$ cat config.mk
export PLATFORM = asap7
export DESIGN_NAME = rst_seq_ctrl
export DESIGN_NICKNAME = d
export VERILOG_FILES = /design/src/rtl/rst_seq_pkg.sv /design/src/rtl/rst_debounce.sv /design/src/rtl/rst_seq_ctrl.sv
export SDC_FILE = /design/constraint.sdc
export NUM_CORES = 1
export LEC_CHECK = 0
export ABC_AREA = 1
export BUFFER_PORTS_ARGS = -buffer_cell BUFx3_ASAP7_75t_R
export CORE_MARGIN = 0.75
export CORE_UTILIZATION = 54
export CORNER = BC
export CTS_CLUSTER_SIZE = 14
export DETAILED_ROUTE_END_ITERATION = 10
export PLACE_DENSITY_LB_ADDON = 0.2
export SLEW_MARGIN = 20
export SYNTH_ARGS = -nofsm -noshare
export SYNTH_HDL_FRONTEND = slang
export SYNTH_SLANG_ARGS = --single-unit
$ cat constraint.sdc
# times in ps, capacitances in fF
create_clock -name clk_sys_i -period 140 [get_ports clk_sys_i]
set_input_delay 42 -clock clk_sys_i [delete_from_list [all_inputs] [get_ports clk_sys_i]]
set_output_delay 42 -clock clk_sys_i [all_outputs]
set_load 2 [all_outputs]
$ cat src/rtl/rst_seq_pkg.sv
// Shared types for the reset sequencer: FSM state and reset-cause encoding.
package rst_seq_pkg;

    typedef enum logic [1:0] {
        StAssert  = 2'd0,
        StRelease = 2'd1,
        StRun     = 2'd2
    } state_e;

    typedef enum logic [1:0] {
        CausePor = 2'd0,
        CauseBtn = 2'd1,
        CausePll = 2'd2,
        CauseSw  = 2'd3
    } rst_cause_e;

    function automatic int unsigned max_u(input int unsigned a, input int unsigned b);
        return (a > b) ? a : b;
    endfunction

endpackage

$ cat src/rtl/rst_debounce.sv
// Level debouncer: the output follows the input only after the input has
// differed from it for DebounceCycles consecutive cycles.
module rst_debounce #(
    parameter int unsigned DebounceCycles = 1000
) (
    input  logic clk_sys_i,
    input  logic rst_sys_ni,
    input  logic level_i,
    output logic level_o
);

    localparam int unsigned CntW = $clog2(DebounceCycles + 1);
    localparam logic [CntW-1:0] CntLast = CntW'(DebounceCycles - 1);

    logic [CntW-1:0] r_cnt;
    logic [CntW-1:0] w_cnt_d;
    logic            r_level;
    logic            w_level_d;

    // Count consecutive cycles of disagreement; any agreement restarts the count.
    always_comb begin
        w_cnt_d   = '0;
        w_level_d = r_level;
        if (level_i != r_level) begin
            if (r_cnt == CntLast) begin
                w_level_d = level_i;
            end else begin
                w_cnt_d = r_cnt + CntW'(1);
            end
        end
    end

    // Debounce state registers.
    always_ff @(posedge clk_sys_i or negedge rst_sys_ni) begin
        if (!rst_sys_ni) begin
            r_cnt   <= '0;
            r_level <= 1'b0;
        end else begin
            r_cnt   <= w_cnt_d;
            r_level <= w_level_d;
        end
    end

    assign level_o = r_level;

endmodule

$ cat src/rtl/rst_seq_ctrl.sv
// Reset sequencer: asserts all reset outputs at once on any trigger, holds them
// for a minimum time after the last trigger, then releases them one by one.
module rst_seq_ctrl
    import rst_seq_pkg::*;
#(
    parameter int unsigned NumRst         = 3,
    parameter int unsigned DebounceCycles = 1000,
    parameter int unsigned HoldCycles     = 16,
    parameter int unsigned StageGap       = 8
) (
    input  logic              clk_sys_i,
    input  logic              rst_sys_ni,
    input  logic              pll_locked_i,
    input  logic              rst_btn_i,
    input  logic              sw_rst_req_i,
    output logic [NumRst-1:0] rst_no,
    output logic [1:0]        rst_cause_o,
    output logic              busy_o
);

    // One counter serves both the hold time and the inter-stage gap.
    localparam int unsigned CntMax = max_u(HoldCycles, StageGap);
    localparam int unsigned CntW   = $clog2(CntMax + 1);
    localparam logic [CntW-1:0] HoldLast = CntW'(HoldCycles - 1);
    localparam logic [CntW-1:0] GapLast  = CntW'(StageGap - 1);

    logic r_lock_meta;
    logic r_lock_sync;
    logic r_btn_meta;
    logic r_btn_sync;
    logic w_btn_db;
    logic w_trigger;

    state_e          r_state;
    state_e          w_state_d;
    logic [CntW-1:0] r_cnt;
    logic [CntW-1:0] w_cnt_d;
    logic [NumRst-1:0] r_rst;
    logic [NumRst-1:0] w_rst_d;
    logic [NumRst-1:0] w_rst_first;
    logic [NumRst-1:0] w_rst_next;
    rst_cause_e      r_cause;
    rst_cause_e      w_cause_d;
    rst_cause_e      w_cause_new;
    logic            r_busy;
    logic            w_busy_d;

    // Two-flop synchronisers for the asynchronous lock and button inputs.
    always_ff @(posedge clk_sys_i or negedge rst_sys_ni) begin
        if (!rst_sys_ni) begin
            r_lock_meta <= 1'b0;
            r_lock_sync <= 1'b0;
            r_btn_meta  <= 1'b0;
            r_btn_sync  <= 1'b0;
        end else begin
            r_lock_meta <= pll_locked_i;
            r_lock_sync <= r_lock_meta;
            r_btn_meta  <= rst_btn_i;
            r_btn_sync  <= r_btn_meta;
        end
    end

    rst_debounce #(
        .DebounceCycles(DebounceCycles)
    ) u_debounce (
        .clk_sys_i (clk_sys_i),
        .rst_sys_ni(rst_sys_ni),
        .level_i   (r_btn_sync),
        .level_o   (w_btn_db)
    );

    assign w_trigger = ~r_lock_sync | w_btn_db | sw_rst_req_i;

    // Released bits fill from bit 0 upwards; all-ones means fully released.
    assign w_rst_first = NumRst'(1);
    assign w_rst_next  = NumRst'({r_rst, 1'b1});

    // Cause priority when several sources fire together: pll > button > software.
    always_comb begin
        if (!r_lock_sync) begin
            w_cause_new = CausePll;
        end else if (w_btn_db) begin
            w_cause_new = CauseBtn;
        end else begin
            w_cause_new = CauseSw;
        end
    end

    // Sequencer next-state: immediate assertion, staged release.
    always_comb begin
        w_state_d = r_state;
        w_cnt_d   = r_cnt;
        w_rst_d   = r_rst;
        w_cause_d = r_cause;
        case (r_state)
            StAssert: begin
                w_rst_d = '0;
                if (w_trigger) begin
                    w_cnt_d = '0;
                end else if (r_cnt == HoldLast) begin
                    w_rst_d   = w_rst_first;
                    w_cnt_d   = '0;
                    w_state_d = (&w_rst_first) ? StRun : StRelease;
                end else begin
                    w_cnt_d = r_cnt + CntW'(1);
                end
            end
            StRelease: begin
                if (w_trigger) begin
                    w_state_d = StAssert;
                    w_rst_d   = '0;
                    w_cnt_d   = '0;
                    w_cause_d = w_cause_new;
                end else if (r_cnt == GapLast) begin
                    w_rst_d   = w_rst_next;
                    w_cnt_d   = '0;
                    w_state_d = (&w_rst_next) ? StRun : StRelease;
                end else begin
                    w_cnt_d = r_cnt + CntW'(1);
                end
            end
            StRun: begin
                if (w_trigger) begin
                    w_state_d = StAssert;
                    w_rst_d   = '0;
                    w_cnt_d   = '0;
                    w_cause_d = w_cause_new;
                end
            end
            default: begin
                w_state_d = StAssert;
                w_rst_d   = '0;
                w_cnt_d   = '0;
            end
        endcase
        w_busy_d = ~&w_rst_d;
    end

    // Sequencer state and output registers; every output comes from a flop.
    always_ff @(posedge clk_sys_i or negedge rst_sys_ni) begin
        if (!rst_sys_ni) begin
            r_state <= StAssert;
            r_cnt   <= '0;
            r_rst   <= '0;
            r_cause <= CausePor;
            r_busy  <= 1'b1;
        end else begin
            r_state <= w_state_d;
            r_cnt   <= w_cnt_d;
            r_rst   <= w_rst_d;
            r_cause <= w_cause_d;
            r_busy  <= w_busy_d;
        end
    end

    assign rst_no      = r_rst;
    assign rst_cause_o = r_cause;
    assign busy_o      = r_busy;

endmodule

$ cat asap7_excerpts/config.mk
# Some lines of asap7/config.mk
# A value set with ?= is a default, which the design's own settings replace.
export DONT_USE_CELLS          = *x1p*_ASAP7* *xp*_ASAP7*
export DONT_USE_CELLS          += SDF* ICG*
export PLACE_DENSITY ?= 0.60
export MIN_ROUTING_LAYER       ?= M2
export MIN_CLK_ROUTING_LAYER   ?= M4
export MAX_ROUTING_LAYER       ?= M7
$ cat asap7_excerpts/tech.lef
# Some lines of asap7/lef/asap7_tech_1x_201209.lef
LAYER M1
  TYPE ROUTING ;
  DIRECTION VERTICAL ;
  PITCH 0.036 ;
  WIDTH 0.018 ;
END M1
LAYER M2
  TYPE ROUTING ;
  DIRECTION HORIZONTAL ;
  WIDTH 0.018 ;
  PITCH 0.045 0.036 ;
END M2
LAYER M3
  TYPE ROUTING ;
  DIRECTION VERTICAL ;
  PITCH 0.036 ;
  WIDTH 0.018 ;
END M3
LAYER M4
  TYPE ROUTING ;
  DIRECTION HORIZONTAL ;
  PITCH 0.048 ;
  WIDTH 0.024 ;
END M4
LAYER M5
  TYPE ROUTING ;
  DIRECTION VERTICAL ;
  PITCH 0.048 ;
  WIDTH 0.024 ;
END M5
LAYER M6
  TYPE ROUTING ;
  DIRECTION HORIZONTAL ;
  PITCH 0.064 ;
  WIDTH 0.032 ;
END M6
LAYER M7
  TYPE ROUTING ;
  DIRECTION VERTICAL ;
  PITCH 0.064 ;
  WIDTH 0.032 ;
  TYPE ROUTING ;
  DIRECTION VERTICAL ;
END M7
# Some lines of asap7/lef/asap7sc7p5t_28_R_1x_220121a.lef
SITE asap7sc7p5t
  CLASS CORE ;
  SIZE 0.054 BY 0.270 ;
END asap7sc7p5t
$ cat asap7_excerpts/setRC.tcl
# Some lines of asap7/setRC.tcl
# kohm/um and fF/um, for estimates until the routed wires are extracted.
set_layer_rc -layer M2 -resistance 4.62311E-02 -capacitance 1.84542E-01
set_layer_rc -layer M3 -resistance 3.63251E-02 -capacitance 1.53955E-01
set_layer_rc -layer M4 -resistance 2.03083E-02 -capacitance 1.89434E-01
set_layer_rc -layer M5 -resistance 1.93005E-02 -capacitance 1.71593E-01
set_layer_rc -layer M6 -resistance 1.18619E-02 -capacitance 1.76146E-01
set_layer_rc -layer M7 -resistance 1.25311E-02 -capacitance 1.47030E-01
set_wire_rc -signal -resistance 3.23151E-02 -capacitance 1.73323E-01
set_wire_rc -clock -resistance 5.13971E-02 -capacitance 1.44549E-01
$ cat asap7_excerpts/cells.lib
/* Parts of the Liberty data used for synthesis and timing (excerpt, values as in the source). It
   holds, for a selection of cell families, the type with the most total area after synthesis of the
   first run. Some cells of the worst setup path after synthesis of the first run are included.
   Delay tables are given for some arcs of that path, cut to the rows and columns near its slews and
   loads. All files have the units and conditions of the first. Other cells, attributes and tables
   are omitted. */
/* asap7/lib/NLDM/asap7sc7p5t_AO_RVT_FF_nldm_211120.lib.gz */
library (asap7sc7p5t_AO_RVT_FF_nldm_211120) {
  delay_model : table_lookup;
  capacitive_load_unit (1,ff);
  leakage_power_unit : "1pW";
  time_unit : "1ps";
  voltage_unit : "1V";
  input_threshold_pct_fall : 50;
  input_threshold_pct_rise : 50;
  nom_temperature : 0;
  nom_voltage : 0.77;
  output_threshold_pct_fall : 50;
  output_threshold_pct_rise : 50;
  slew_lower_threshold_pct_fall : 10;
  slew_lower_threshold_pct_rise : 10;
  slew_upper_threshold_pct_fall : 90;
  slew_upper_threshold_pct_rise : 90;
  operating_conditions (PVT_0P77V_0C) {
    process : 1;
    temperature : 0;
    voltage : 0.77;
  }
  lu_table_template (delay_template_7x7_x1) {
    variable_1 : input_net_transition;
    variable_2 : total_output_net_capacitance;
  }
  cell (AOI21x1_ASAP7_75t_R) {
    area : 0.11664;
    pin (Y) {
      direction : output;
      function : "(!A1 * !B) + (!A2 * !B)";
      timing () {
        related_pin : "A2";
        timing_sense : negative_unate;
        timing_type : combinational;
        cell_rise (delay_template_7x7_x1) {
          index_1 ("10, 20");
          index_2 ("2.88, 5.76, 11.52");
          values ( \
            "14.3608, 21.6687, 36.3202", \
            "16.7629, 24.143, 38.7732" \
          );
        }
      }
    }
    pin (A1) {
      direction : input;
      capacitance : 1.23979;
      rise_capacitance : 1.22328;
      fall_capacitance : 1.23979;
    }
    pin (A2) {
      direction : input;
      capacitance : 1.08977;
      rise_capacitance : 1.08884;
      fall_capacitance : 1.08977;
    }
    pin (B) {
      direction : input;
      capacitance : 1.24162;
      rise_capacitance : 1.24162;
      fall_capacitance : 1.23913;
    }
  }
}
/* asap7/lib/NLDM/asap7sc7p5t_INVBUF_RVT_FF_nldm_220122.lib.gz */
library (asap7sc7p5t_INVBUF_RVT_FF_nldm_211120) {
  lu_table_template (delay_template_7x7_x1) {
    variable_1 : input_net_transition;
    variable_2 : total_output_net_capacitance;
  }
  cell (INVx1_ASAP7_75t_R) {
    area : 0.04374;
    leakage_power () {
      value : 32.6162;
    }
    pin (Y) {
      direction : output;
      function : "!A";
    }
    pin (A) {
      direction : input;
      capacitance : 0.683716;
      rise_capacitance : 0.683678;
      fall_capacitance : 0.683716;
    }
  }
  cell (INVx2_ASAP7_75t_R) {
    area : 0.05832;
    pin (Y) {
      direction : output;
      function : "!A";
      timing () {
        related_pin : "A";
        timing_sense : negative_unate;
        timing_type : combinational;
        cell_rise (delay_template_7x7_x1) {
          index_1 ("20, 40");
          index_2 ("2.88, 5.76, 11.52");
          values ( \
            "11.2629, 15.8389, 23.4689", \
            "14.9511, 21.1601, 30.3434" \
          );
        }
      }
    }
    pin (A) {
      direction : input;
      capacitance : 1.32045;
      rise_capacitance : 1.31949;
      fall_capacitance : 1.32045;
    }
  }
}
/* asap7/lib/NLDM/asap7sc7p5t_OA_RVT_FF_nldm_211120.lib.gz */
library (asap7sc7p5t_OA_RVT_FF_nldm_211120) {
  lu_table_template (delay_template_7x7_x1) {
    variable_1 : input_net_transition;
    variable_2 : total_output_net_capacitance;
  }
  cell (OAI21x1_ASAP7_75t_R) {
    area : 0.11664;
    pin (Y) {
      direction : output;
      function : "(!A1 * !A2) + (!B)";
      timing () {
        related_pin : "A2";
        timing_sense : negative_unate;
        timing_type : combinational;
        cell_fall (delay_template_7x7_x1) {
          index_1 ("20, 40");
          index_2 ("2.88, 5.76, 11.52");
          values ( \
            "13.3661, 19.3591, 30.8321", \
            "16.1787, 22.8269, 34.9538" \
          );
        }
      }
    }
    pin (A1) {
      direction : input;
      capacitance : 1.23921;
      rise_capacitance : 1.23921;
      fall_capacitance : 1.22492;
    }
    pin (A2) {
      direction : input;
      capacitance : 1.07892;
      rise_capacitance : 1.07761;
      fall_capacitance : 1.07892;
    }
    pin (B) {
      direction : input;
      capacitance : 1.37889;
      rise_capacitance : 1.37827;
      fall_capacitance : 1.37889;
    }
  }
}
/* asap7/lib/NLDM/asap7sc7p5t_SIMPLE_RVT_FF_nldm_211120.lib.gz */
library (asap7sc7p5t_SIMPLE_RVT_FF_nldm_250407) {
  lu_table_template (delay_template_7x7) {
    variable_1 : input_net_transition;
    variable_2 : total_output_net_capacitance;
  }
  cell (NAND2x1_ASAP7_75t_R) {
    area : 0.08748;
    cell_leakage_power : 73.0228;
    leakage_power () {
      value : 73.0228;
    }
    pin (Y) {
      direction : output;
      function : "(!A) + (!B)";
    }
    pin (A) {
      direction : input;
      capacitance : 1.07898;
      rise_capacitance : 1.07898;
      fall_capacitance : 1.04531;
    }
    pin (B) {
      direction : input;
      capacitance : 1.08055;
      rise_capacitance : 1.07894;
      fall_capacitance : 1.08055;
    }
  }
  cell (NAND3x2_ASAP7_75t_R) {
    area : 0.2916;
    pin (Y) {
      direction : output;
      function : "(!A) + (!B) + (!C)";
      timing () {
        related_pin : "B";
        timing_sense : negative_unate;
        timing_type : combinational;
        cell_rise (delay_template_7x7) {
          index_1 ("20, 40");
          index_2 ("1.44, 2.88");
          values ( \
            "14.1097, 16.4455", \
            "18.7336, 21.7182" \
          );
        }
      }
    }
    pin (A) {
      direction : input;
      capacitance : 2.8911;
      rise_capacitance : 2.88096;
      fall_capacitance : 2.8911;
    }
    pin (B) {
      direction : input;
      capacitance : 2.82094;
      rise_capacitance : 2.82094;
      fall_capacitance : 2.73117;
    }
    pin (C) {
      direction : input;
      capacitance : 2.6173;
      rise_capacitance : 2.6173;
      fall_capacitance : 2.52003;
    }
  }
  cell (NOR2x1_ASAP7_75t_R) {
    area : 0.08748;
    cell_leakage_power : 45.8729;
    leakage_power () {
      value : 45.8729;
    }
    pin (Y) {
      direction : output;
      function : "(!A * !B)";
      timing () {
        related_pin : "B";
        timing_sense : negative_unate;
        timing_type : combinational;
        cell_fall (delay_template_7x7) {
          index_1 ("10, 20, 40");
          index_2 ("1.44, 2.88");
          values ( \
            "9.07232, 12.5792", \
            "11.4265, 15.6103", \
            "14.5169, 20.0074" \
          );
        }
      }
    }
    pin (A) {
      direction : input;
      capacitance : 1.08944;
      rise_capacitance : 1.05275;
      fall_capacitance : 1.08944;
    }
    pin (B) {
      direction : input;
      capacitance : 1.10419;
      rise_capacitance : 1.10419;
      fall_capacitance : 1.10223;
    }
  }
}
/* asap7/lib/NLDM/asap7sc7p5t_SEQ_RVT_FF_nldm_220123.lib */
library (asap7sc7p5t_SEQ_RVT_FF_nldm_220123) {
  lu_table_template (delay_template_7x7) {
    variable_1 : input_net_transition;
    variable_2 : total_output_net_capacitance;
  }
  cell (DFFASRHQNx1_ASAP7_75t_R) {
    area : 0.37908;
    leakage_power () {
      value : 190.671;
    }
    pin (QN) {
      direction : output;
      function : "IQN";
      timing () {
        related_pin : "CLK";
        timing_sense : non_unate;
        timing_type : rising_edge;
        cell_fall (delay_template_7x7) {
          index_1 ("5, 10");
          index_2 ("1.44, 2.88, 5.76");
          values ( \
            "40.4407, 46.7566, 56.3899", \
            "41.9779, 48.2945, 57.9249" \
          );
        }
      }
    }
    pin (CLK) {
      direction : input;
      capacitance : 0.503152;
      rise_capacitance : 0.503152;
      fall_capacitance : 0.502958;
    }
    pin (D) {
      direction : input;
      capacitance : 0.623429;
      rise_capacitance : 0.623429;
      fall_capacitance : 0.620511;
    }
    pin (RESETN) {
      direction : input;
      capacitance : 0.802909;
      rise_capacitance : 0.802909;
      fall_capacitance : 0.800303;
    }
    pin (SETN) {
      direction : input;
      capacitance : 1.16446;
      rise_capacitance : 1.16211;
      fall_capacitance : 1.16446;
    }
    ff (IQN,IQNN) {
      clear : "!SETN";
      clocked_on : "CLK";
      next_state : "!D";
      preset : "!RESETN";
    }
  }
}
## The excerpt's cells in the synthesized netlist of the first run

Cells by type:

| cell type | count | area (um2) |
|---|---|---|
| DFFASRHQNx1 | 28 | 10.614 |
| NAND2x1 | 21 | 1.837 |
| INVx1 | 28 | 1.225 |
| NOR2x1 | 14 | 1.225 |
| OAI21x1 | 7 | 0.816 |
| AOI21x1 | 5 | 0.583 |
| NAND3x2 | 1 | 0.292 |
| INVx2 | 1 | 0.058 |
| types not in the excerpt (20) | 48 | 5.919 |
| total | 153 | 22.570 |

## Worst setup path after synthesis of the first run, arc by arc

No wires, ideal clock.

- Kind: reg-to-reg
- Launch clock arrival: 0.0 ps

Arcs:

| cell type | timing arc | transitions | input slew (ps) | output load (fF) | cell delay (ps) | arrival at the output (ps) |
|---|---|---|---|---|---|---|
| DFFASRHQNx1 | CLK->QN | rise->fall | 0.0 | 3.53 | 47.4 | 47.4 |
| INVx2 | A->Y | fall->rise | 29.9 | 3.24 | 13.8 | 61.2 |
| NOR2x1 | B->Y | rise->fall | 16.7 | 2.10 | 12.5 | 73.7 |
| INVx1 | A->Y | fall->rise | 20.7 | 2.04 | 13.6 | 87.3 |
| NOR2x2 | A->Y | rise->fall | 17.2 | 3.51 | 13.1 | 100.3 |
| AOI21x1 | A2->Y | fall->rise | 15.9 | 3.53 | 17.4 | 117.8 |
| OAI21x1 | A2->Y | rise->fall | 26.9 | 3.35 | 15.4 | 133.1 |
| NAND3x2 | B->Y | fall->rise | 21.9 | 0.62 | 13.2 | 146.3 |

- Data arrival time: 146.3 ps
- Required time: 124.7 ps
- Setup slack: -21.6 ps

==> results of run 1 <==
-- final timing paths --
kind / slack [ps] / to
max: -27 / busy_o
min in group clk_sys_i: 11 / r_lock_meta
min: 4 / u_debounce.r_cnt[0]
max reg2reg: -27 / busy_o
min reg2reg: 29 / r_lock_sync
max in group asynchronous: 97 / busy_o
-- synth_stat cells --
master       count
NAND2x2          3
NAND2x1         21
AOI21x1          5
AO21x1           3
OAI22x1          1
NAND3x2          1
OR2x2            2
OA22x2           1
NAND3x1          6
OAI21x1          7
XNOR2x2          2
INVx2            1
INVx1           28
BUFx6f           1
NOR2x1          14
AND2x2           4
OR4x1            2
XOR2x2           2
AO32x1           2
NOR3x1           2
DFFASRHQNx1     28
NOR3x2           1
NOR2x2           3
OA21x2           3
OR3x1            1
TIEHIx1          1
AND3x1           7
BUFx4f           1
-- logic make-up (layout without fill, tap and decap cells) --
logic type,Yosys count,count (layout)
AOI/OAI and AO/OA,22,22
other,1,28
DFF,28,28
and+or+nand+nor,67,67
xor gates and xnor gates,4,4
buffers and inverters,31,92
-- metal layers --
metal  track usage  vias up  share of wire
M1               -      621              -
M2           0.192      858           0.38
M3           0.182       65           0.54
M4          0.0214        4          0.065
M5          0.0174        0         0.0078
M6               0        0              0
M7               0        -              0
-- power groups by stage --
stage | Clock (mW) | Combinational (mW) | Sequential (mW)
6_report | 0.150 | 0.0529 | 0.196
5_1_grt | 0.160 | 0.0562 | 0.196
4_1_cts | 0.152 | 0.0514 | 0.196
3_5_place_dp | 0 | 0.0466 | 0.202
3_3_place_gp | 0 | 0.0460 | 0.202
2_1_floorplan | 0 | 0.0287 | 0.202
-- worst max-delay path, stage by stage (launching register included) --
cell and delay, ps:
DFFASRHQNx1 54, NOR2x2 15, NAND2x2 18, BUFx6f 18, NOR3x2 8, NOR2x1 9
NAND2x1 13, NAND3x2 15
-- area by class of cell --
class / count / area (um^2) / share of cell area
Multi-Input combinational cell: 93 / 10.7 / 0.344
Sequential cell: 28 / 10.6 / 0.342
Timing Repair Buffer: 59 / 5.37 / 0.173
Inverter: 29 / 1.39 / 0.0447
Tap cell: 46 / 1.34 / 0.0433
Tie cell: 28 / 1.22 / 0.0395
Clock buffer: 4 / 0.394 / 0.0127
-- layout by cell type, fill, tap and decap left out, types with 2 or more instances in the layout --
| cell type | n |
|---|---|
| BUFx6f | 4 |
| DFFASRHQNx1 | 28 |
| NOR2x1 | 12 |
| TIEHIx1 | 28 |
| AOI21x1 | 5 |
| AO32x1 | 2 |
| OAI21x1 | 7 |
| OR4x1 | 2 |
| BUFx3 | 53 |
| NOR2x2 | 5 |
| XNOR2x2 | 2 |
| AND2x2 | 3 |
| INVx1 | 23 |
| XOR2x2 | 2 |
| AND3x1 | 7 |
| NAND2x2 | 3 |
| BUFx2 | 5 |
| NAND3x1 | 6 |
| NOR3x2 | 2 |
| AO21x1 | 3 |
| INVx2 | 5 |
| OR2x2 | 2 |
| NAND2x1 | 21 |
| OA21x2 | 3 |
-- sequential cells by signal (all words and copies together) (netlist names) --
| name | count |
|---|---|
| u_debounce.r_cnt | 10 |
| r_cnt | 5 |
| rst_no | 3 |
| r_state | 2 |
| rst_cause_o | 2 |
| busy_o | 1 |
| r_btn_meta | 1 |
| r_btn_sync | 1 |
| r_lock_meta | 1 |
| r_lock_sync | 1 |
| u_debounce.level_o | 1 |
-- timing repair --
action	CTS	global route
endpoints found under the setup margin	30	30
gates resized for setup	4	7
endpoints found under the hold margin	2	0
pin swaps	11	8
setup buffers	7	6
hold buffers	2	0
-- through the flow --
step | TNS (ps) | util | std cells | total power, mW | setup WS (ps)
finish | -488 | 0.777 | 287 | 0.399 | -26.9
global route | -633 | 0.777 | 287 | 0.413 | -33.3
CTS | -484 | 0.756 | 281 | 0.399 | -26.4
detailed placement | -308 | 0.722 | 268 | 0.249 | -25.5
global placement | -275 | 0.722 | 268 | 0.248 | -23.8
floorplan | -194 | - | 180 | 0.230 | -21.3
==> results.rst, run 1 <==
.. list-table::
   :header-rows: 1

   * - Metric
     - Value
   * - Status
     - finished with violations
   * - Failing checks
     - negative setup slack
   * - Total overflow reported by the global router
     - 0
   * - Number of global-route vias before repair
     - 1,526
   * - Maximum number of pins on one net before global-route repair
     - 29
   * - Yosys reg bits
     - 28
   * - Worst reg2reg path depth
     - 7
   * - Clk Tree Root Cell
     - BUFx2
   * - Net load switching power
     - 125 uW
   * - Worst slew slack as a fraction of its limit
     - 0.784
   * - Maximum net fanout on the critical path
     - 4
   * - Area of the die
     - 63.4 um^2
   * - Count of final hold-check violations
     - 0
   * - XOR/XNOR Fraction of Synth Area
     - 0.0284
   * - N_diodes
     - 0
   * - Layout fillers
     - 176
   * - Number of maximum-capacitance constraint violations
     - 0
   * - Total routing usage reported by global routing
     - 0.0853
   * - Clock Sink Count
     - 28
   * - Total standard cell area after synthesis
     - 22.6 um^2
   * - Count of mapped cells out of synthesis
     - 153
   * - Routed vias
     - 1,548
   * - Length of the first detailed-routing pass in iterations
     - 3
   * - Internal power
     - 274 uW
   * - Area share of and/or/nand/nor cells after synthesis
     - 0.320
   * - Synthesized-area fraction occupied by ao, oa, aoi and oai cells
     - 0.110
   * - Aggregate routed wire length
     - 387 um
   * - Unrepaired setup endpoints after global routing
     - yes
   * - Area of the core region
     - 39.9 um^2
   * - Share of synthesized area occupied by flip-flops and latches
     - 0.470
   * - Sum of M4 wire segment lengths after detailed routing
     - 25 um
   * - # rows
     - 23
   * - Top-level port count
     - 11
   * - CTS tree
     - built
   * - Cell taking the most area after synthesis
     - DFFASRHQNx1
   * - Classification of the worst-slack hold path
     - input pin to async pin
   * - Height of the die
     - 7.96 um
   * - Initial core utilization
     - 0.566
   * - Post-layout instance area
     - 31.0 um^2
   * - Maximum buffer depth of the clock tree
     - 2
   * - Power density relative to cell area
     - 12,900 nW/um^2
   * - Cell types with the largest area share after synthesis
     - DFFASRHQNx1 47%, NAND2x1 8.1%, INVx1 5.4%, NOR2x1 5.4%, NAND3x1 4.3%
   * - DR WL/cell
     - 1.35 um
   * - Slew at the pin with the worst max-slew slack
     - 69.0 ps
   * - Fraction of power spent switching nets
     - 0.313
   * - Element type at the critical path start
     - flop
   * - Layout area overhead
     - 37.3%
   * - Critical path required time
     - 165 ps
   * - Fmax
     - 5990 MHz
   * - Slack of the critical path
     - -26.9 ps
   * - LEAKAGE
     - 18.8 nW
   * - Yosys cell types
     - 28
   * - Data arrival time of the worst path
     - 192 ps
   * - Insertion delay to the later sink of the worst-skew pair
     - 38 ps
   * - DRC violations left
     - 0
   * - Part of the total power dissipated in the clock network
     - 0.376
   * - Setup violation total in the final timing report
     - 29
   * - Hold WS
     - 3.81 ps
   * - Setup Crit Path Kind
     - flop to flop
   * - HPWL after detailed placement
     - 288 um
   * - CTS buffer count
     - 3
   * - Number of I/O port buffers
     - 10
   * - Fraction of post-synthesis cell area in the top cell type by area
     - 0.470
   * - DIE WIDTH
     - 7.96 um
   * - Arithmetic-cell share of the synthesized area counting full adders, half adders and majority gates
     - 0
   * - Share of power burned in registers
     - 0.491
   * - Share of cells above drive strength 1
     - 0.390
   * - Wire length of the first global-routing pass
     - 665 um
   * - Worst R2R Start
     - r_lock_sync
   * - Clock-pin transition on the worst setup and hold timing paths
     - 33 ps
   * - Worst Clk Skew
     - 3.62 ps
   * - Launch point of the worst path
     - r_lock_sync
   * - Final Critical Period
     - 167 ps
   * - Avg Inst Size Synth
     - 0.148 um^2
   * - Post-placement cell area
     - 28.8 um^2
   * - Maximum vdd ir drop
     - 0.00514 V
   * - Gate power share
     - 0.133
   * - Final Cycle Share
     - 1.19
   * - Last weighted congestion value of the routability-driven placer
     - 0.512
   * - H-tree depth
     - 1
   * - M2 wire length
     - 148 um
   * - Routed length on M3
     - 209 um
   * - Post-route ant nets
     - 0
   * - Final Slew Violations
     - 0
   * - DRT iter0 DRCs
     - 47
   * - Final #Nets
     - 247
   * - Via density
     - 5.39
   * - Critical Path Sink Type
     - flop
   * - Synth Warn #
     - 1
   * - Combinational family with the most area after synthesis
     - simple AND/OR/NAND/NOR gates
No activity file was read; power rests on OpenSTA's default activity.
==> inputs of run 2 (changes only) <==
Settings changed: CORE_UTILIZATION 54 to 55, CTS_BUF_LIST from default to BUFx8_ASAP7_75t_R.
==> results.rst, run 2 (synthesis results as in run 1) <==
.. list-table::
   :header-rows: 1

   * - Metric
     - Value
   * - Final core utilization
     - 0.814 (was 0.777)
   * - Status
     - finished with violations (unchanged)
   * - Share of cells above drive strength 1
     - 0.421 (was 0.390)
   * - Aggregate routed wire length
     - 412 um (was 387 um)
   * - Final Power
     - 474 uW (was 399 uW)
   * - N_diodes
     - 0 (unchanged)
   * - Most common cell after layout, fill and taps aside
     - BUFx3 (unchanged)
   * - CTS buffer count
     - 3 (unchanged)
   * - Max FFs per register
     - 10 (unchanged)
   * - H-tree depth
     - 1 (unchanged)
   * - Element type at the critical path start
     - flop (unchanged)
   * - Via density
     - 5.34 (was 5.39)
   * - Net load switching power
     - 128 uW (was 125 uW)
   * - # rows
     - 23 (unchanged)
   * - Maximum number of pins on one net before global-route repair
     - 29 (unchanged)
   * - Routed length on M3
     - 230 um (was 209 um)
   * - DR WL/cell
     - 1.41 um (was 1.35 um)
   * - Count of final hold-check violations
     - 0 (unchanged)
   * - Part of the total power dissipated in the clock network
     - 0.466 (was 0.376)
   * - Routed vias
     - 1,565 (was 1,548)
   * - Post-placement cell area
     - 28.9 um^2 (was 28.8 um^2)
   * - Wire length of the first global-routing pass
     - 666 um (was 665 um)
   * - Unrepaired setup endpoints after global routing
     - yes (unchanged)
   * - Slack of the critical path
     - -26.3 ps (was -26.9 ps)
   * - Number of global-route vias before repair
     - 1,520 (was 1,526)
   * - Clock Sink Count
     - 28 (unchanged)
   * - DRT iter0 DRCs
     - 40 (was 47)
   * - Clk Tree Root Cell
     - BUFx8 (was BUFx2)
   * - Leading cell types in the layout, fill and taps excluded
     - 58 x BUFx3, 28 x DFFASRHQNx1, 28 x TIEHIx1 (was 53 x BUFx3, 28 x DFFASRHQNx1, 28 x TIEHIx1)
   * - Number of maximum-capacitance constraint violations
     - 0 (unchanged)
   * - DRC violations left
     - 0 (unchanged)
   * - Setup violation total in the final timing report
     - 30 (was 29)
   * - Post-layout instance area
     - 32.2 um^2 (was 31.0 um^2)
   * - Fmax
     - 6010 MHz (was 5990 MHz)
   * - Worst Clk Skew
     - 1.94 ps (was 3.62 ps)
   * - Biggest register
     - u_debounce.r_cnt (unchanged)
   * - Final #Nets
     - 253 (was 247)
   * - Total routing usage reported by global routing
     - 0.0861 (was 0.0853)
   * - Fraction of power spent switching nets
     - 0.271 (was 0.313)
   * - Clock-pin transition on the worst setup and hold timing paths
     - 14 ps (was 33 ps)
   * - Power density relative to cell area
     - 14,700 nW/um^2 (was 12,900 nW/um^2)
   * - Worst slew slack as a fraction of its limit
     - 0.789 (was 0.784)
   * - Number of I/O port buffers
     - 10 (unchanged)
   * - Critical Path Sink Type
     - flop (unchanged)
   * - Sum of M4 wire segment lengths after detailed routing
     - 24 um (was 25 um)
   * - HPWL after detailed placement
     - 295 um (was 288 um)
   * - Maximum buffer depth of the clock tree
     - 2 (unchanged)
   * - Initial core utilization
     - 0.570 (was 0.566)
   * - Count of hold-fix buffers inserted at cts
     - 0 (was 2)
   * - M2 wire length
     - 149 um (was 148 um)
   * - Post-route ant nets
     - 0 (unchanged)
   * - Area of the core region
     - 39.6 um^2 (was 39.9 um^2)
   * - Insertion delay to the later sink of the worst-skew pair
     - 35 ps (was 38 ps)
   * - Final Slew Violations
     - 0 (unchanged)
   * - Internal power
     - 346 uW (was 274 uW)
   * - Length of the first detailed-routing pass in iterations
     - 2 (was 3)
   * - Final Cycle Share
     - 1.19 (about the same)
   * - Area of the die
     - 62.5 um^2 (was 63.4 um^2)
   * - Layout fillers
     - 164 (was 176)
   * - Critical path required time
     - 162 ps (was 165 ps)
   * - Maximum net fanout on the critical path
     - 5 (was 4)
   * - Gate power share
     - 0.120 (was 0.133)
   * - Classification of the worst-slack hold path
     - input pin to flop (was input pin to async pin)
   * - Layout area overhead
     - 42.6% (was 37.3%)
   * - Slew at the pin with the worst max-slew slack
     - 67.5 ps (was 69.0 ps)
   * - Last weighted congestion value of the routability-driven placer
     - 0.531 (was 0.512)
   * - Setup Crit Path Kind
     - flop to flop (unchanged)
   * - CTS tree
     - built (unchanged)
   * - Maximum vdd ir drop
     - 0.00730 V (was 0.00514 V)
   * - Total overflow reported by the global router
     - 0 (unchanged)
   * - Height of the die
     - 7.91 um (was 7.96 um)
   * - LEAKAGE
     - 20.7 nW (was 18.8 nW)
   * - Data arrival time of the worst path
     - 189 ps (was 192 ps)
   * - Failing checks
     - negative setup slack (unchanged)
   * - Setup WS pre-CTS
     - -24.8 ps (was -25.5 ps)
   * - Share of power burned in registers
     - 0.414 (was 0.491)
   * - Final Critical Period
     - 166 ps (was 167 ps)
   * - Top-level port count
     - 11 (unchanged)
   * - DIE WIDTH
     - 7.91 um (was 7.96 um)
## run 2: changes by cell type in the layout (fill, tap and decap cells not counted), sizes merged
cell,delta
BUF,+6
## run 2: path summary, 6_finish.rpt
check | from | endpoint | slack [ps] | cells after the start
max reg2reg | r_lock_sync | busy_o | -26 | 6
max in group asynchronous | rst_sys_ni | busy_o | 95 | 1
min | rst_btn_i | r_btn_meta | 3 | 1
min in group asynchronous | rst_sys_ni | r_cnt[4] | 10 | 1
min reg2reg | r_btn_meta | r_btn_sync | 31 | 1
max | r_lock_sync | busy_o | -26 | 6
## run 2: per-stage QoR
step	hold WS, ps	std cells	setup TNS, ps
2_1_floorplan	16.2	180	-194
3_3_place_gp	31.6	268	-299
3_5_place_dp	31.8	268	-344
4_1_cts	3.92	283	-366
5_1_grt	2.05	293	-544
6_report	3.31	293	-428
## run 2: metal layers
metal  part of all wire  global-route usage
M5                0.017              0.0176
M2                 0.36               0.188
M4                0.058              0.0188
M3                 0.56               0.193
M6                    0                   0
M7                    0                   0
## run 2: worst max-delay path: stages (launching register included)
cell,delay [ps]
DFFASRHQNx1,49
NOR2x2,15
NAND2x2,19
NOR2x2,15
AOI21x1,19
OAI21x1,16
NAND3x2,16
## run 2: power groups by stage
| stage | clock network [mW] | registers (mW) | logic [mW] |
|---|---|---|---|
| 2_1_floorplan | 0 | 0.202 | 0.0287 |
| 3_3_place_gp | 0 | 0.202 | 0.0460 |
| 3_5_place_dp | 0 | 0.202 | 0.0466 |
| 4_1_cts | 0.222 | 0.196 | 0.0519 |
| 5_1_grt | 0.234 | 0.196 | 0.0603 |
| 6_report | 0.221 | 0.196 | 0.0568 |
## run 2: final cells by class
| cell class | count | area, um^2 | area share |
|---|---|---|---|
| clock buffer | 4 | 0.700 | 0.0217 |
| sequential | 28 | 10.6 | 0.330 |
| timing repair buffer | 65 | 6.09 | 0.189 |
| tap | 46 | 1.34 | 0.0417 |
| multi-input combinational | 93 | 10.8 | 0.335 |
| tie | 28 | 1.22 | 0.0380 |
| inverter | 29 | 1.43 | 0.0444 |
## run 2: repair_timing
item / in CTS / in global routing
pin swaps: 15 / 22
setup buffers: 12 / 10
hold endpoints to repair: 0 / 0
resized for setup: 9 / 8
setup endpoints to repair: 30 / 30
==> inputs of run 3 (changes only) <==
Settings changed: CORE_UTILIZATION 55 to 30, SYNTH_HIERARCHICAL from default to 1, SYNTH_MINIMUM_KEEP_SIZE from default to 0.
==> results.rst, run 3 <==
.. list-table::
   :header-rows: 1

   * - Metric
     - Value
   * - Internal reg-to-reg setup slack
     - -24 ps (was -26 ps)
   * - Worst R2R Start
     - u_debounce/level_o (was r_lock_sync)
   * - Maximum number of pins on one net before global-route repair
     - 29 (unchanged)
   * - Leading cell types in the layout, fill and taps excluded
     - 58 x BUFx3, 28 x DFFASRHQNx1, 28 x TIEHIx1 (unchanged)
   * - Data arrival time of the worst path
     - 187 ps (was 189 ps)
   * - Total standard cell area after synthesis
     - 23.9 um^2 (was 22.6 um^2)
   * - Max FFs per register
     - 10 (unchanged)
   * - Count of mapped cells out of synthesis
     - 161 (was 153)
   * - LEAKAGE
     - 21.2 nW (was 20.7 nW)
   * - WP buf/inv
     - 1 (was 0)
   * - Total instance count after detailed placement
     - 297 (was 268)
   * - Maximum buffer depth of the clock tree
     - 2 (unchanged)
   * - Internal power
     - 315 uW (was 346 uW)
   * - Clock-pin transition on the worst setup and hold timing paths
     - 15 ps (was 14 ps)
   * - Maximum vdd ir drop
     - 0.00539 V (was 0.00730 V)
   * - Initial core utilization
     - 0.310 (was 0.570)
   * - Area of the core region
     - 77.0 um^2 (was 39.6 um^2)
   * - Most common cell after layout, fill and taps aside
     - BUFx3 (unchanged)
   * - Number of I/O port buffers
     - 10 (unchanged)
   * - Sequential cell area in the final layout
     - 10.6 um^2 (unchanged)
   * - Final #Nets
     - 262 (was 253)
   * - H-tree depth
     - 1 (unchanged)
   * - Yosys cell types
     - 28 (unchanged)
   * - Stage delay of the slowest cell on the critical path
     - 46 ps (was 49 ps)
   * - Critical Path Sink Type
     - flop (unchanged)
   * - Gate family responsible for the most delay along the worst path
     - simple AND/OR/NAND/NOR gates (unchanged)
   * - Final Cycle Share
     - 1.17 (was 1.19)
   * - Top-level port count
     - 11 (unchanged)
   * - Yosys reg bits
     - 28 (unchanged)
   * - Worst reg2reg endpoint
     - busy_o (unchanged)
   * - Synthesized-area fraction occupied by ao, oa, aoi and oai cells
     - 0.136 (was 0.110)
   * - N_diodes
     - 0 (unchanged)
   * - Final core utilization
     - 0.444 (was 0.814)
   * - Number of global-route vias before repair
     - 1,595 (was 1,520)
   * - Layout area overhead
     - 43.1% (was 42.6%)
   * - Non-filler instance count after layout
     - 319 (was 293)
   * - # rows
     - 32 (was 23)
   * - Part of the total power dissipated in the clock network
     - 0.425 (was 0.466)
   * - Setup violation total in the final timing report
     - 26 (was 30)
   * - Length of the first detailed-routing pass in iterations
     - 2 (unchanged)
   * - Worst slew slack as a fraction of its limit
     - 0.795 (was 0.789)
   * - Synth Warn #
     - 33 (was 1)
   * - Share of synthesized area occupied by flip-flops and latches
     - 0.445 (was 0.470)
   * - Biggest register
     - u_debounce/r_cnt (was u_debounce.r_cnt)
   * - Top cells by instance count after synthesis
     - 30 x INVx1, 28 x DFFASRHQNx1, 18 x NAND2x1 (was 28 x DFFASRHQNx1, 28 x INVx1, 21 x NAND2x1)
   * - Aggregate routed wire length
     - 387 um (was 412 um)
   * - Total routing usage reported by global routing
     - 0.0476 (was 0.0861)
   * - Clock Sink Count
     - 28 (unchanged)
   * - Fraction of post-synthesis cell area in the top cell type by area
     - 0.445 (was 0.470)
   * - Total overflow reported by the global router
     - 0 (unchanged)
   * - Maximum net fanout on the critical path
     - 5 (unchanged)
   * - Fraction of power spent switching nets
     - 0.298 (was 0.271)
   * - Final Critical Period
     - 164 ps (was 166 ps)
   * - Clk Tree Root Cell
     - BUFx8 (unchanged)
   * - Most frequent cell after synthesis
     - INVx1
   * - Arithmetic-cell share of the synthesized area counting full adders, half adders and majority gates
     - 0 (unchanged)
   * - Cell taking the most area after synthesis
     - DFFASRHQNx1 (unchanged)
   * - Last weighted congestion value of the routability-driven placer
     - 0.552 (was 0.531)
   * - DR WL/cell
     - 1.21 um (was 1.41 um)
   * - HPWL after detailed placement
     - 299 um (was 295 um)
   * - Post-synth ARST share
     - 1.00 (unchanged)
   * - Height of the die
     - 10.4 um (was 7.91 um)
   * - Count of final hold-check violations
     - 0 (unchanged)
   * - Wire length of the first global-routing pass
     - 673 um (was 666 um)
   * - XOR/XNOR Fraction of Synth Area
     - 0.0202 (was 0.0284)
   * - Count of hold-fix buffers inserted at cts
     - 0 (unchanged)
   * - CTS tree
     - built (unchanged)
   * - Area share of and/or/nand/nor cells after synthesis
     - 0.320 (about the same)
   * - Avg Inst Size Synth
     - 0.148 um^2 (about the same)
   * - CP cell instances
     - INVx2 -> NOR2x2 -> NAND2x2 -> NOR2x2 -> AOI21x1 -> OAI21x1 -> NAND3x2 (was NOR2x2 -> NAND2x2 -> NOR2x2 -> AOI21x1 -> OAI21x1 -> NAND3x2)
   * - Worst reg2reg path depth
     - 7 (was 6)
   * - Launch point of the worst path
     - u_debounce/level_o (was r_lock_sync)
   * - Setup Crit Path Kind
     - flop to flop (unchanged)
   * - Final Slew Violations
     - 0 (unchanged)
   * - Cell types with the largest area share after synthesis
     - DFFASRHQNx1 44%, NAND2x1 6.6%, NAND3x1 6.0%, INVx1 5.5%, NOR2x2 5.5% (was DFFASRHQNx1 47%, NAND2x1 8.1%, INVx1 5.4%, NOR2x1 5.4%, NAND3x1 4.3%)
   * - Classification of the worst-slack hold path
     - input pin to flop (unchanged)
   * - Most used cell, CP
     - NOR2x2 (unchanged)
   * - Insertion delay to the later sink of the worst-skew pair
     - 35 ps (about the same)
   * - Combinational family with the most area after synthesis
     - simple AND/OR/NAND/NOR gates (unchanged)
   * - DRC violations left
     - 0 (unchanged)
   * - Share of power burned in registers
     - 0.442 (was 0.414)
   * - Gate power share
     - 0.133 (was 0.120)
   * - Endpoint of the most critical setup path
     - busy_o (unchanged)
   * - Power density relative to cell area
     - 13,100 nW/um^2 (was 14,700 nW/um^2)
   * - Status
     - finished with violations (unchanged)
   * - Area of the die
     - 109 um^2 (was 62.5 um^2)
   * - Net load switching power
     - 133 uW (was 128 uW)
   * - Layout fillers
     - 395 (was 164)
   * - Number of maximum-capacitance constraint violations
     - 0 (unchanged)
   * - Fmax
     - 6090 MHz (was 6010 MHz)
   * - Via density
     - 5.03 (was 5.34)
   * - Worst Clk Skew
     - 1.87 ps (was 1.94 ps)
   * - DIE WIDTH
     - 10.4 um (was 7.91 um)
   * - Post-synth top flop
     - DFFASRHQNx1 (unchanged)
   * - CTS buffer count
     - 3 (unchanged)
   * - Cell type of the slowest stage on the worst timing path
     - DFFASRHQNx1 (unchanged)
   * - Slew at the pin with the worst max-slew slack
     - 65.6 ps (was 67.5 ps)
   * - Multi-input logic area
     - 11.9 um^2 (was 10.8 um^2)
   * - Critical path required time
     - 162 ps (about the same)
   * - Failing checks
     - negative setup slack (unchanged)
   * - Slack of the critical path
     - -24.1 ps (was -26.3 ps)
   * - Hold WS
     - 3.18 ps (was 3.31 ps)
   * - Logic depth of the worst path, buffers included
     - 7 (was 6)
   * - Unrepaired setup endpoints after global routing
     - yes (unchanged)
   * - Element type at the critical path start
     - flop (unchanged)
   * - Share of cells above drive strength 1
     - 0.447 (was 0.421)
   * - DRT iter0 DRCs
     - 13 (was 40)
   * - Post-route ant nets
     - 0 (unchanged)
   * - Routed vias
     - 1,606 (was 1,565)
## run 3: changes by cell type after synthesis, sizes merged, moves of 2 or more
cell,previous run,this run
INV,29,35
AND3,7,5
OR2,2,0
AOI21,5,7
XNOR2,2,0
NAND3,7,10
## run 3: routing by layer
layer  global-route usage  wire [um]
M7                      0          0
M5                 0.0181         10
M2                  0.115        174
M3                 0.0925        187
M4                0.00703         15
M6                      0          0
## run 3: logic make-up (layout without fill, tap and decap cells)
group                  Yosys count  in the layout
AND/OR/NAND/NOR                 64             64
XOR/XNOR                         3              3
buffers and inverters           36            104
other                            2             28
AO/OA/AOI/OAI                   28             28
flip-flops                      28             28
## run 3: layout make-up
| cell class | instances | area share |
|---|---|---|
| tap | 64 | 0.0547 |
| timing repair buffer | 66 | 0.183 |
| inverter | 35 | 0.0512 |
| clock buffer | 3 | 0.0154 |
| multi-input combinational | 95 | 0.349 |
| tie | 28 | 0.0359 |
| sequential | 28 | 0.311 |
## run 3: worst min path at each step
stage,cells past startpoint,startpoint,to,slack [ps]
2_1_floorplan,0,rst_sys_ni,busy_o,16
3_3_place_gp,1,r_btn_meta,r_btn_sync,31
3_5_place_dp,1,r_btn_meta,r_btn_sync,31
4_1_cts,1,rst_btn_i,r_btn_meta,3
5_1_grt,1,pll_locked_i,r_lock_meta,2
6_report,1,rst_btn_i,r_btn_meta,3
## run 3: through the flow
stage          worst slack [ps]  TNS [ps]  total power [mW]  area [um^2]
2_1_floorplan             -28.5      -204             0.235         25.2
3_3_place_gp              -23.2      -269             0.254         31.1
3_5_place_dp              -25.2      -279             0.255         31.1
4_1_cts                   -24.5      -255             0.450         33.7
5_1_grt                   -32.2      -386             0.463         34.1
6_report                  -24.1      -257             0.448         34.1
## run 3: power by group through the flow
stage	clock (mW)	sequential (mW)	combinational, mW
5_1_grt	0.202	0.198	0.0633
4_1_cts	0.194	0.198	0.0582
3_3_place_gp	0	0.204	0.0503
6_report	0.191	0.198	0.0597
2_1_floorplan	0	0.204	0.0307
3_5_place_dp	0	0.204	0.0504
## run 3: what timing repair did
| action | in CTS | in global routing |
|---|---|---|
| endpoints found under the setup margin | 26 | 27 |
| setup buffers | 15 | 5 |
| resized for setup | 14 | 4 |
| pin swaps | 19 | 9 |
